File: src/rtl/signal_edge_monitor.sv
// Edge monitor: synchronizes mon_in, timestamps each edge, measures edge intervals and queues
// event records in a 4-entry FIFO. Define SIGNAL_EDGE_MONITOR_TIMEOUT_EN to enable the stuck check.
module signal_edge_monitor #(
  parameter int unsigned TS_W        = 16,
  parameter int unsigned INT_W       = 8,
  parameter int unsigned HALF_PERIOD = 5,
  parameter int unsigned TIMEOUT     = 64
) (
  input  logic             clock,
  input  logic             reset,
  input  logic             mon_in,
  input  logic             enable,
  input  logic             clr_err,
  output logic             evt_valid,
  input  logic             evt_ready,
  output logic [TS_W-1:0]  evt_ts,
  output logic             evt_level,
  output logic [INT_W-1:0] evt_interval,
  output logic             period_err,
  output logic             overflow,
  output logic             stuck
);

  localparam int unsigned EntryW = TS_W + 1 + INT_W;
  localparam logic [INT_W-1:0] IntMax = '1;

  if (TIMEOUT < 1) begin : g_bad_timeout
    $error("TIMEOUT must be at least 1");
  end

  typedef enum logic [1:0] {StIdle, StArm, StMeasure} state_e;

  state_e            state_q;
  logic              s1_q, s2_q, s3_q;
  logic [TS_W-1:0]   ts_q;
  logic [INT_W-1:0]  cnt_q;
  logic              pend_valid_q;
  logic [TS_W-1:0]   pend_ts_q;
  logic              pend_level_q;
  logic [INT_W-1:0]  pend_interval_q;

  logic [EntryW-1:0] mem_q [4];
  logic [1:0]        wr_ptr_q, rd_ptr_q;
  logic [2:0]        count_q;

  logic              edge_det, active;
  logic [INT_W-1:0]  cnt_inc;
  logic              push, pop, drop, pe_set;
  logic [EntryW-1:0] head;

  assign edge_det = s2_q ^ s3_q;
  assign active   = enable && (state_q != StIdle);
  assign cnt_inc  = (cnt_q == IntMax) ? IntMax : cnt_q + INT_W'(1);

  always_ff @(posedge clock or posedge reset) begin
    if (reset) begin
      s1_q <= 1'b0;
      s2_q <= 1'b0;
      s3_q <= 1'b0;
      ts_q <= '0;
    end else begin
      s1_q <= mon_in;
      s2_q <= s1_q;
      s3_q <= s2_q;
      ts_q <= ts_q + TS_W'(1);
    end
  end

  // Detected edges are staged one cycle in pend_* before entering the FIFO.
  always_ff @(posedge clock or posedge reset) begin
    if (reset) begin
      state_q         <= StIdle;
      cnt_q           <= '0;
      pend_valid_q    <= 1'b0;
      pend_ts_q       <= '0;
      pend_level_q    <= 1'b0;
      pend_interval_q <= '0;
    end else begin
      pend_valid_q <= 1'b0;
      pend_ts_q    <= ts_q;
      pend_level_q <= s2_q;
      if (!enable) begin
        state_q <= StIdle;
        cnt_q   <= '0;
      end else begin
        unique case (state_q)
          StIdle: begin
            state_q <= StArm;
            cnt_q   <= '0;
          end
          StArm: begin
            if (edge_det) begin
              state_q         <= StMeasure;
              cnt_q           <= '0;
              pend_valid_q    <= 1'b1;
              pend_interval_q <= '0;
            end
          end
          StMeasure: begin
            if (edge_det) begin
              cnt_q           <= '0;
              pend_valid_q    <= 1'b1;
              pend_interval_q <= cnt_inc;
            end else begin
              cnt_q <= cnt_inc;
            end
          end
          default: state_q <= StIdle;
        endcase
      end
    end
  end

  assign evt_valid = (count_q != 3'd0);
  assign pop       = evt_valid && evt_ready;
  assign drop      = pend_valid_q && (count_q == 3'd4) && !pop;
  assign push      = pend_valid_q && !drop;
  assign pe_set    = pend_valid_q && (pend_interval_q != '0)
                     && (pend_interval_q != INT_W'(HALF_PERIOD));

  always_ff @(posedge clock) begin
    if (push) mem_q[wr_ptr_q] <= {pend_ts_q, pend_level_q, pend_interval_q};
  end

  always_ff @(posedge clock or posedge reset) begin
    if (reset) begin
      wr_ptr_q   <= '0;
      rd_ptr_q   <= '0;
      count_q    <= '0;
      period_err <= 1'b0;
      overflow   <= 1'b0;
    end else begin
      if (push) wr_ptr_q <= wr_ptr_q + 2'd1;
      if (pop)  rd_ptr_q <= rd_ptr_q + 2'd1;
      count_q    <= count_q + {2'b0, push} - {2'b0, pop};
      period_err <= (period_err & ~clr_err) | pe_set;
      overflow   <= (overflow & ~clr_err) | drop;
    end
  end

  // Outputs are forced to zero when empty so reset values hold without clearing the storage.
  assign head         = mem_q[rd_ptr_q];
  assign evt_ts       = evt_valid ? head[EntryW-1 -: TS_W] : '0;
  assign evt_level    = evt_valid ? head[INT_W] : 1'b0;
  assign evt_interval = evt_valid ? head[INT_W-1:0] : '0;

`ifdef SIGNAL_EDGE_MONITOR_TIMEOUT_EN
  localparam int unsigned NcW = $clog2(TIMEOUT + 1);

  logic [NcW-1:0] quiet_q;
  logic           st_set;

  assign st_set = active && !edge_det && (quiet_q == NcW'(TIMEOUT - 1));

  always_ff @(posedge clock or posedge reset) begin
    if (reset) begin
      quiet_q <= '0;
      stuck   <= 1'b0;
    end else begin
      if (!active || edge_det) begin
        quiet_q <= '0;
      end else if (quiet_q != NcW'(TIMEOUT)) begin
        quiet_q <= quiet_q + NcW'(1);
      end
      stuck <= (stuck & ~clr_err) | st_set;
    end
  end
`else
  assign stuck = 1'b0;
`endif

endmodule

File: config.mk
export PLATFORM = ihp-sg13g2
export DESIGN_NAME = signal_edge_monitor
export DESIGN_NICKNAME = d
export VERILOG_FILES = /design/src/rtl/signal_edge_monitor.sv
export SDC_FILE = /design/constraint.sdc
export NUM_CORES = 1
export LEC_CHECK = 0
export BUFFER_PORTS_ARGS = -buffer_cell sg13g2_buf_2
export CORE_ASPECT_RATIO = 0.7
export CORE_MARGIN = 20
export CORE_UTILIZATION = 60
export CTS_BUF_LIST = sg13g2_buf_2
export CTS_CLUSTER_SIZE = 8
export DETAILED_ROUTE_END_ITERATION = 7
export GPL_TIMING_DRIVEN = 0
export PLACE_DENSITY = 0.83
export SYNTH_ARGS = -nofsm -noshare
export SYNTH_HDL_FRONTEND = slang
export SYNTH_SLANG_ARGS = --single-unit
File: constraint.sdc
create_clock -name clock -period 1.8 [get_ports clock]
set_clock_uncertainty 0.2 [all_clocks]
set_input_delay 0.09 -clock clock [delete_from_list [all_inputs] [get_ports clock]]
set_output_delay 0.09 -clock clock [all_outputs]
set_load 0.01 [all_outputs]
==> results of run 1 <==
stage by stage:
step | power [mW] | TNS, ns | utilization, %
6_report | 9.23 | 0 | 72.1
4_1_cts | 8.93 | 0 | 70.9
3_5_place_dp | 7.48 | -2.32 | 67.8
2_1_floorplan | 6.99 | 0 | -
5_1_grt | 9.51 | -0.0421 | 72.1
3_3_place_gp | 7.32 | -15.40 | 66.8
what timing repair did:
action,in CTS,in global routing
gates resized for setup,29,15
pin swaps,0,2
setup endpoints to repair,32,22
hold buffers,6,2
setup buffers,0,7
hold endpoints to repair,30,2
worst paths after layout:
check	from	endpoint	slack, ns	cells after the start
min in group asynchronous	reset	period_err$_DFF_PP0_	0.24	4
setup reg to reg	count_q[0]$_DFF_PP0_	mem_q[3][11]$_DFFE_PP_	0.09	9
hold / removal	s1_q$_DFF_PP0_	s2_q$_DFF_PP0_	0.008	0
setup / recovery	rd_ptr_q[0]$_DFFE_PP0P_	evt_ts[7]	0.09	7
hold reg to reg	s1_q$_DFF_PP0_	s2_q$_DFF_PP0_	0.008	0
max in group asynchronous	reset	pend_ts_q[6]$_DFF_PP0_	0.46	7
cell type report:
type,count,share of cell area [%]
Multi-Input combinational cell,306,29.9
Buffer,40,4.70
Inverter,13,0.456
Clock buffer,49,2.86
Clock inverter,3,0.105
Timing Repair Buffer,76,5.78
Tie cell,101,4.72
Sequential cell,163,51.4
cell families (layout without fill, tap and decap cells):
kind of cell / count (synthesis) / in the layout
flip-flops: 163 / 163
multiplexers: 126 / 126
AND/OR/NAND/NOR: 110 / 110
buffers and inverters: 56 / 181
AO/OA/AOI/OAI: 47 / 47
XOR/XNOR: 23 / 23
other: 2 / 101
state kept, by name, summed over array words and instances (netlist names), 2 cells and up:
signal	count
rd_ptr_q	2
cnt_q	8
mem_q	100
ts_q	16
wr_ptr_q	2
count_q	3
state_q	2
pend_interval_q	8
pend_ts_q	16
layer usage:
| layer | up-vias | routed length [um] | global-route usage [%] |
|---|---|---|---|
| Metal5 | - | 20 | 0 |
| Metal4 | 2 | 437 | 0 |
| Metal3 | 86 | 9880 | 13.0 |
| Metal2 | 2102 | 11800 | 20.4 |
| Metal1 | 2357 | - | - |
power by group through the flow:
stage	clock [mW]	sequential (mW)	combinational (mW)
2_1_floorplan	0	5.58	1.42
3_3_place_gp	0	5.61	1.71
3_5_place_dp	0	5.63	1.85
4_1_cts	1.36	5.57	1.99
5_1_grt	1.53	5.61	2.38
6_report	1.38	5.59	2.27
cell usage in the layout (no fill, tap or decap), types with 9 or more instances in the layout:
master	Yosys	final
mux4_1	25	25
inv_1	13	16
dfrbpq_1	163	161
nand2_1	22	22
a21oi_1	19	19
xnor2_1	18	18
buf_8	14	17
and2_1	30	30
buf_2	8	89
nand4_1	9	9
nand3_1	10	10
tiehi	1	100
buf_1	15	35
o21ai_1	19	19
mux2_1	79	79
mux2_2	22	22
==> out/summary.txt, run 1 <==
Avg WL per Cell: 29.5 um
library cells used by synthesis: 36
Reg power frac: 60.5%
final cycle utilization of the critical path: 95.1%
Die Span X: 219 um
Critical-path top delay cell: mux4_1
CP delay by family, top: buffers and inverters
FMAX: 584 MHz
post-synthesis simple-gate area fraction: 7.75%
DRT Wirelength: 22,200 um
worst hold slack: 0.00819 ns
share of cells above drive strength 1: 20.4%
vias in the first global route: 4,794
NetSw: 1.80 mW
cell area after layout: 15,500 sq um
multiplexer area fraction after synthesis: 21.1%
CP Capture Type: output pin
status: finished with violations
Initial Util: 62.1%
Critical Path, Cell by Cell: buf_4, buf_16, buf_8, buf_16, mux4_1, and2_1, buf_2
commonest cells in the netlist: dfrbpq_1, mux2_1, and2_1
Max rail drop VDD: 0.00679 V
number of CTS-inserted buffers: 49
cell count after placement: 687
TritonCTS clock tree: built
Hold Crit Class: reg2reg
Layout fillers: 871
failing checks: fanout limit
dpl ws: -0.219 ns
final worst slack: 0.0874 ns
# IOs: 35
Sw Share: 19.5%
biggest area consumer among synthesized cells: dfrbpq_1
DR vias/cell: 6.05
unrepaired setup endpoints after global routing: yes
post-synthesis sequential area ratio: 59.7%
diode count: 0
cell mode on critical path: buf_16
Final Max Slew Viols: 0
area delta synth->final: 16.1%
Max-Cap Viols: 0
floorplan core area: 21,500 sq um
Synth Flop Type: dfrbpq_1
# rows: 32
die area: 36,000 sq um
area of the multi-input gates: 4650 sq um
crit-path max cell delay: 0.24 ns
global-route total usage across every layer: 8.10%
Max clock buf depth: 3
H-tree Lvls: 5
Worst Tran Pin Value: 0.337 ns
gpl congestion: 0.475
Hold Vio Cnt, Final: 0
Die Ht: 165 um
vias: 4,547
1st-iter DRT viols: 211
Worst slew margin: 86.6%
max-fanout violation count: 1
first-pass GRT wire length: 33,300 um
Clk pwr share: 14.9%
maximum fanout along the worst path: 8
Routed Antenna Nets: 0
Synth top area share: 59.7%
initial antenna violation count: 0
CP Launch Type: flip-flop
clock sink count: 163
Nets: 756
ranking of synthesized cells by area: dfrbpq_1, mux2_1, mux4_1
critical path class: reg2out
DR pass1 iterations: 4
total grt overflow: 0
Comb power frac: 24.6%
Buf/Inv on CP: 5
Clk pin slew, worst setup/hold paths: 0.07 ns
Synth Register Bits: 163
root buffer cell: buf_2
PD cells: 594 nW/um^2
count leader, synth: dfrbpq_1
# Taps: 0
gate count after technology mapping: 527
P_leak: 487 nW
post-synthesis xor/xnor area fraction: 2.49%
Critical Path RT: 1.51 ns
largest family of logic cells by synthesized area: multiplexers
endpoints failing setup: 0
PortBufs: 31
Netlist Area Pre-Place: 13,400 sq um
DRC: 0
post-route minimum period: 1.71 ns
compound-cell area share of the yosys netlist: 3.40%
Avg Inst Size Synth: 25.4 sq um
Critical Path AT: 1.42 ns
Int Pwr: 7.43 mW
Placed Area: 14,600 sq um
Register Area: 7990 sq um
pin count of the biggest net entering global routing: 17
Finished Layout Cells: 751
yosys warns: 1
clock latency at the later pin of the worst-skew pair: 0.45 ns
Post-DP HPWL: 16,000 um
Note: power is estimated with default switching activity, not from simulation.
==> run 2: changes to the inputs <==
--- a/config.mk
+++ b/config.mk
@@ -9,11 +9,11 @@
 export CORE_ASPECT_RATIO = 0.7
 export CORE_MARGIN = 20
 export CORE_UTILIZATION = 60
-export CTS_BUF_LIST = sg13g2_buf_2
 export CTS_CLUSTER_SIZE = 8
 export DETAILED_ROUTE_END_ITERATION = 7
 export GPL_TIMING_DRIVEN = 0
 export PLACE_DENSITY = 0.83
+export RECOVER_POWER = 25
 export SYNTH_ARGS = -nofsm -noshare
 export SYNTH_HDL_FRONTEND = slang
 export SYNTH_SLANG_ARGS = --single-unit
==> run 2 against run 1 <==
The flow still finishes with violations (fanout limit). Register-to-register slack about the same. Core utilization grew 3.7 points. Global-route usage increased by 0.26 points. Hold slack lost 0.0017 ns. Sequential power up 0.7%. Sequential cell count stayed put. Largest power group unchanged.
==> out/summary.txt, run 2 (synthesis gave the netlist of run 1 again) <==
H-tree Lvls: 5 (unchanged)
Critical-path top delay cell: dfrbpq_1
first-pass GRT wire length: 34,300 um (+2.9%)
unrepaired setup endpoints after global routing: no
status: finished with violations
# rows: 32 (unchanged)
floorplan core area: 21,500 sq um (unchanged)
Hold Vio Cnt, Final: 0 (unchanged)
most common cell after layout, fill and taps aside: dfrbpq_1
Nets: 750 (-0.79%)
root buffer cell: buf_8
global-route total usage across every layer: 8.36% (+0.26 points)
commonest cells after routing, fill and taps aside: dfrbpq_1, tiehi, mux2_1, buf_8, buf_2
FMAX: 585 MHz (+0.24%)
# IOs: 35 (unchanged)
DR vias/cell: 6.07 (+0.27%)
gpl congestion: 0.475 (unchanged)
total grt overflow: 0 (unchanged)
vias in the first global route: 4,829 (+0.73%)
clock sink count: 163 (unchanged)
PD cells: 698 nW/um^2 (+17%)
register with the most flip-flops: mem_q
Register Area: 7990 sq um (about the same)
Routed Antenna Nets: 0 (unchanged)
Worst slew margin: 87.7% (+1.1 points)
Max rail drop VDD: 0.00688 V (+1.3%)
Worst Tran Pin Value: 0.309 ns (-0.0275 ns)
CP Launch Type: flip-flop
final cycle utilization of the critical path: 94.9% (-0.23 points)
die area: 36,000 sq um (unchanged)
Layout fillers: 781 (-10%)
area of the multi-input gates: 4650 sq um (unchanged)
Critical Path RT: 1.51 ns (about the same)
Die Ht: 165 um (unchanged)
DR pass1 iterations: 4 (unchanged)
Max-Cap Viols: 0 (unchanged)
WL Metal3: 9660 um (-2.2%)
area delta synth->final: 22.0%
number of CTS-inserted buffers: 49 (unchanged)
Metal2 WL: 11,900 um (+0.56%)
max reg flops: 100 (unchanged)
# Taps: 0 (unchanged)
initial antenna violation count: 0 (unchanged)
Final Max Slew Viols: 0 (unchanged)
Critical Path AT: 1.42 ns (about the same)
share of cells above drive strength 1: 19.5% (-0.91 points)
TritonCTS clock tree: built
Critical Path, Cell by Cell: buf_8, or2_2, or2_2, buf_8, buf_4, buf_4, and2_1, buf_2
Post-DP HPWL: 16,000 um (unchanged)
Hold Crit Class: reg2reg
Metal4 routed WL: 669 um (+53%)
Clk pin slew, worst setup/hold paths: 0.03 ns (-0.04 ns)
failing checks: fanout limit
crit-path max cell delay: 0.18 ns (-0.06 ns)
Die Span X: 219 um (unchanged)
diode count: 0 (unchanged)
Avg WL per Cell: 29.9 um (+1.2%)
DRC: 0 (unchanged)
P_leak: 473 nW (-2.9%)
post-route minimum period: 1.71 ns (-0.00415 ns)
DRT Wirelength: 22,200 um (+0.34%)
Placed Area: 14,600 sq um (unchanged)
PortBufs: 31 (unchanged)
pin count of the biggest net entering global routing: 17 (unchanged)
max-fanout violation count: 1 (unchanged)
endpoints failing setup: 0 (unchanged)
1st-iter DRT viols: 267 (+27%)
critical path class: reg2out
maximum fanout along the worst path: 8 (unchanged)
max layer used: Metal5
final design utilization: 75.8% (+3.7 points)
CP Capture Type: output pin
vias: 4,523 (-0.53%)
Max clock buf depth: 3 (unchanged)
clock latency at the later pin of the worst-skew pair: 0.37 ns (-0.08 ns)
biggest regs: mem_q: 100 flops, pend_ts_q: 16 flops, ts_q: 16 flops
Initial Util: 62.1% (unchanged)
cell area after layout: 16,300 sq um (+5.1%)
## run 2: stage by stage
step / TNS, ns / std cells / hold WS (ns) / power [mW] / setup WS [ns]
floorplan: 0 / 626 / -0.0778 / 6.99 / 0.198
global placement: -15.40 / 657 / -0.0189 / 7.32 / -0.275
detailed placement: -2.32 / 687 / -0.0174 / 7.48 / -0.219
CTS: 0 / 745 / 0.0127 / 11.4 / 0.00301
global route: 0 / 745 / 0.0171 / 11.7 / 0.000388
finish: 0 / 745 / 0.00652 / 11.4 / 0.0916
## run 2: timing repair
action	in CTS	in global routing
pin swaps	0	1
resized for setup	22	7
endpoints found under the setup margin	19	35
hold buffers	7	0
setup buffers	0	1
endpoints found under the hold margin	27	0
## run 2: report_power, final
part | internal, mW | switching (mW)
Sequential | 5.45 | 0.178
Combinational | 1.23 | 0.740
Clock | 2.64 | 1.16
Total | 9.31 | 2.08
## run 2: path summary, 6_finish.rpt
check / start / endpoint / slack, ns / depth (start not counted)
worst max register to register: count_q[0]$_DFF_PP0_ / mem_q[1][15]$_DFFE_PP_ / 0.10 / 9
max in group asynchronous: reset / ts_q[2]$_DFF_PP0_ / 0.40 / 7
worst min-delay path: ts_q[0]$_DFF_PP0_ / pend_ts_q[0]$_DFF_PP0_ / 0.007 / 0
worst max-delay path: count_q[0]$_DFF_PP0_ / evt_interval[5] / 0.09 / 8
worst min register to register: ts_q[0]$_DFF_PP0_ / pend_ts_q[0]$_DFF_PP0_ / 0.007 / 0
min in group asynchronous: reset / period_err$_DFF_PP0_ / 0.31 / 4
## run 2: area by class of cell
cell class,instances,area share (%)
sequential,163,48.9
multi-input combinational,306,28.5
clock buffer,49,9.22
tie,101,4.49
timing repair buffer,69,4.38
buffer,41,3.95
inverter,13,0.434
clock inverter,3,0.100
## run 2: per-layer routing
| metal | vias up | GRT usage, % |
|---|---|---|
| Metal2 | 2046 | 21.7 |
| Metal1 | 2363 | - |
| Metal3 | 111 | 12.8 |
| Metal4 | 3 | 0.0887 |
| Metal5 | - | 0 |
## run 2: worst max-delay path: cells and delay by family (launching register included)
kind,cells,cell delay [ns]
DFF,1,0.18
buffers and inverters,5,0.45
and+or+nand+nor,3,0.41
==> run 3: changes to the inputs <==
--- a/config.mk
+++ b/config.mk
@@ -5,14 +5,15 @@
 export SDC_FILE = /design/constraint.sdc
 export NUM_CORES = 1
 export LEC_CHECK = 0
-export BUFFER_PORTS_ARGS = -buffer_cell sg13g2_buf_2
+export CAP_MARGIN = 20
 export CORE_ASPECT_RATIO = 0.7
 export CORE_MARGIN = 20
 export CORE_UTILIZATION = 60
 export CTS_CLUSTER_SIZE = 8
 export DETAILED_ROUTE_END_ITERATION = 7
+export DONT_BUFFER_PORTS = 1
 export GPL_TIMING_DRIVEN = 0
-export PLACE_DENSITY = 0.83
+export PLACE_DENSITY = 0.81
 export RECOVER_POWER = 25
 export SYNTH_ARGS = -nofsm -noshare
 export SYNTH_HDL_FRONTEND = slang
==> run 3 against run 2 <==
The flow still finishes with violations (fanout limit). Final area down 1.6%. Final cell count down 4.0%. Fmax down 2.4%.
==> out/summary.txt, run 3 (synthesis gave the netlist of run 1 again) <==
Int Pwr: 9.25 mW (-0.67%)
Max rail drop VDD: 0.00785 V (+14%)
Nets: 720 (-4.0%)
# IOs: 35 (unchanged)
cell area after layout: 16,100 sq um (-1.6%)
Worst R2R End: mem_q[0][18]$_DFFE_PP_
Critical Path RT: 1.51 ns (about the same)
NetSw: 2.08 mW (about the same)
Layout fillers: 801 (+2.6%)
register with the most flip-flops: mem_q
most common cell after layout, fill and taps aside: dfrbpq_1
Max clock buf depth: 3 (unchanged)
global-route total usage across every layer: 8.26% (-0.098 points)
maximum fanout along the worst path: 8 (unchanged)
die area: 36,000 sq um (unchanged)
1st-iter DRT viols: 163 (-39%)
Critical Path AT: 1.46 ns (+0.04 ns)
Clk pwr share: 33.7% (+0.3 points)
Clk pin slew, worst setup/hold paths: 0.03 ns (about the same)
vias in the first global route: 4,839 (+0.21%)
CP Capture Type: output pin
R2R Setup Slk: 0.06 ns (-0.04 ns)
DRC: 0 (unchanged)
max reg flops: 100 (unchanged)
DRT Wirelength: 22,000 um (-1.0%)
worst hold slack: 0.0162 ns (+0.00965 ns)
Finished Layout Cells: 715 (-4.0%)
Avg WL per Cell: 30.8 um (+3.1%)
PD cells: 705 nW/um^2 (+1.1%)
diode count: 0 (unchanged)
Comb power frac: 16.6% (-0.7 points)
area delta synth->final: 20.0%
R2R cell count: 9 (unchanged)
CP Launch Type: flip-flop
endpoints failing setup: 0 (unchanged)
Worst Tran Pin Value: 0.309 ns (-0.000375 ns)
# rows: 32 (unchanged)
critical path class: reg2out
share of cells above drive strength 1: 16.9% (-2.5 points)
number of CTS-inserted buffers: 49 (unchanged)
clock sink count: 163 (unchanged)
Hold Vio Cnt, Final: 0 (unchanged)
Die Span X: 219 um (unchanged)
Max-Cap Viols: 0 (unchanged)
biggest regs: mem_q: 100 flops, pend_ts_q: 16 flops, ts_q: 16 flops
Reg power frac: 49.7% (+0.3 points)
max-fanout violation count: 1 (unchanged)
DR vias/cell: 6.15 (+1.2%)
Worst slew margin: 87.7% (about the same)
DR pass1 iterations: 4 (unchanged)
Sw Share: 18.4% (+0.11 points)
WHS Endpoint: pend_ts_q[0]$_DFF_PP0_
post-route minimum period: 1.75 ns (+0.0423 ns)
Hold Path Cell Cnt: 0 (unchanged)
initial antenna violation count: 0 (unchanged)
FMAX: 571 MHz (-2.4%)
TritonCTS clock tree: built
Initial Util: 62.1% (unchanged)
reg2reg start: count_q[0]$_DFF_PP0_
Post-DP HPWL: 15,500 um (-3.3%)
# Taps: 0 (unchanged)
commonest cells after routing, fill and taps aside: dfrbpq_1, tiehi, mux2_1, buf_8, buf_1
final cycle utilization of the critical path: 97.3% (+2.3 points)
root buffer cell: buf_8
Placed Area: 14,300 sq um (-1.9%)
cell count after placement: 656 (-4.5%)
Post-CTS Setup Bufs: 0 (unchanged)
P_leak: 483 nW (+2.1%)
pin count of the biggest net entering global routing: 17 (unchanged)
Hold Crit Class: reg2reg
failing checks: fanout limit
Die Ht: 165 um (unchanged)
Hold Crit Start: ts_q[0]$_DFF_PP0_
final design utilization: 74.6% (-1.2 points)
first-pass GRT wire length: 33,900 um (-0.99%)
floorplan core area: 21,500 sq um (unchanged)
H-tree Lvls: 5 (unchanged)
total grt overflow: 0 (unchanged)
gpl congestion: 0.481 (+1.2%)
PortBufs: 0 (-100%)
status: finished with violations
clock latency at the later pin of the worst-skew pair: 0.37 ns (about the same)
vias: 4,395 (-2.8%)
Final Max Slew Viols: 0 (unchanged)
Routed Antenna Nets: 0 (unchanged)
==> run 3: cell count changes in the layout (fill, tap and decap cells not counted), sizes merged <==
cell and change:
buf -31, dlygate4sd3 +1
==> run 3: how the worst max path moves through the flow <==
stage	from	end	slack (ns)	cells past startpoint
after floorplan	reset	cnt_q[0]$_DFFE_PP0P_	0.20	1
after global placement	reset	pend_ts_q[11]$_DFF_PP0_	-0.22	1
after detailed placement	rd_ptr_q[0]$_DFFE_PP0P_	evt_ts[11]	-0.12	6
after CTS	rd_ptr_q[1]$_DFFE_PP0P_	evt_interval[3]	0.02	4
after global routing	rd_ptr_q[0]$_DFFE_PP0P_	evt_ts[13]	-0.02	6
final	rd_ptr_q[0]$_DFFE_PP0P_	evt_interval[3]	0.05	6
==> run 3: metal layers <==
layer / global-route usage (%) / wire, um
Metal3: 13.0 / 9760
Metal2: 21.1 / 12000
Metal4: 0 / 237
Metal5: 0 / 0
==> run 3: power by group through the flow <==
stage	clock, mW	sequential (mW)	combinational [mW]
6_report	3.81	5.63	1.88
5_1_grt	3.97	5.65	1.99
4_1_cts	3.83	5.62	1.84
3_5_place_dp	0	5.63	1.78
3_3_place_gp	0	5.61	1.67
2_1_floorplan	0	5.58	1.42
==> run 3: final cells by class <==
cell class,instances,area (sq um),area share (%)
multi-input combinational,306,4660,29.0
tie,101,733,4.56
sequential,163,7990,49.7
buffer,42,653,4.07
inverter,13,70.8,0.440
clock buffer,49,1500,9.36
clock inverter,3,16.3,0.102
timing repair buffer,38,445,2.77
==> run 3: metrics by stage <==
step	setup TNS [ns]	setup WS, ns	power, mW
detailed placement	-1.55	-0.119	7.41
floorplan	0	0.198	6.99
finish	0	0.0493	11.3
CTS	0	0.0162	11.3
global route	-0.0652	-0.0175	11.6
global placement	-12.57	-0.223	7.28
==> run 3: critical path, cell delays in order (launching register included) <==
cell	delay [ns]
dfrbpq_1	0.18
buf_4	0.10
buf_4	0.16
buf_2	0.15
buf_8	0.13
mux4_1	0.26
and2_2	0.12
==> run 3: repair_timing <==
item / CTS / global route
endpoints found under the setup margin: 36 / 37
gates resized for setup: 20 / 9
endpoints found under the hold margin: 30 / 0
hold buffers: 8 / 0
pin swaps: 0 / 2
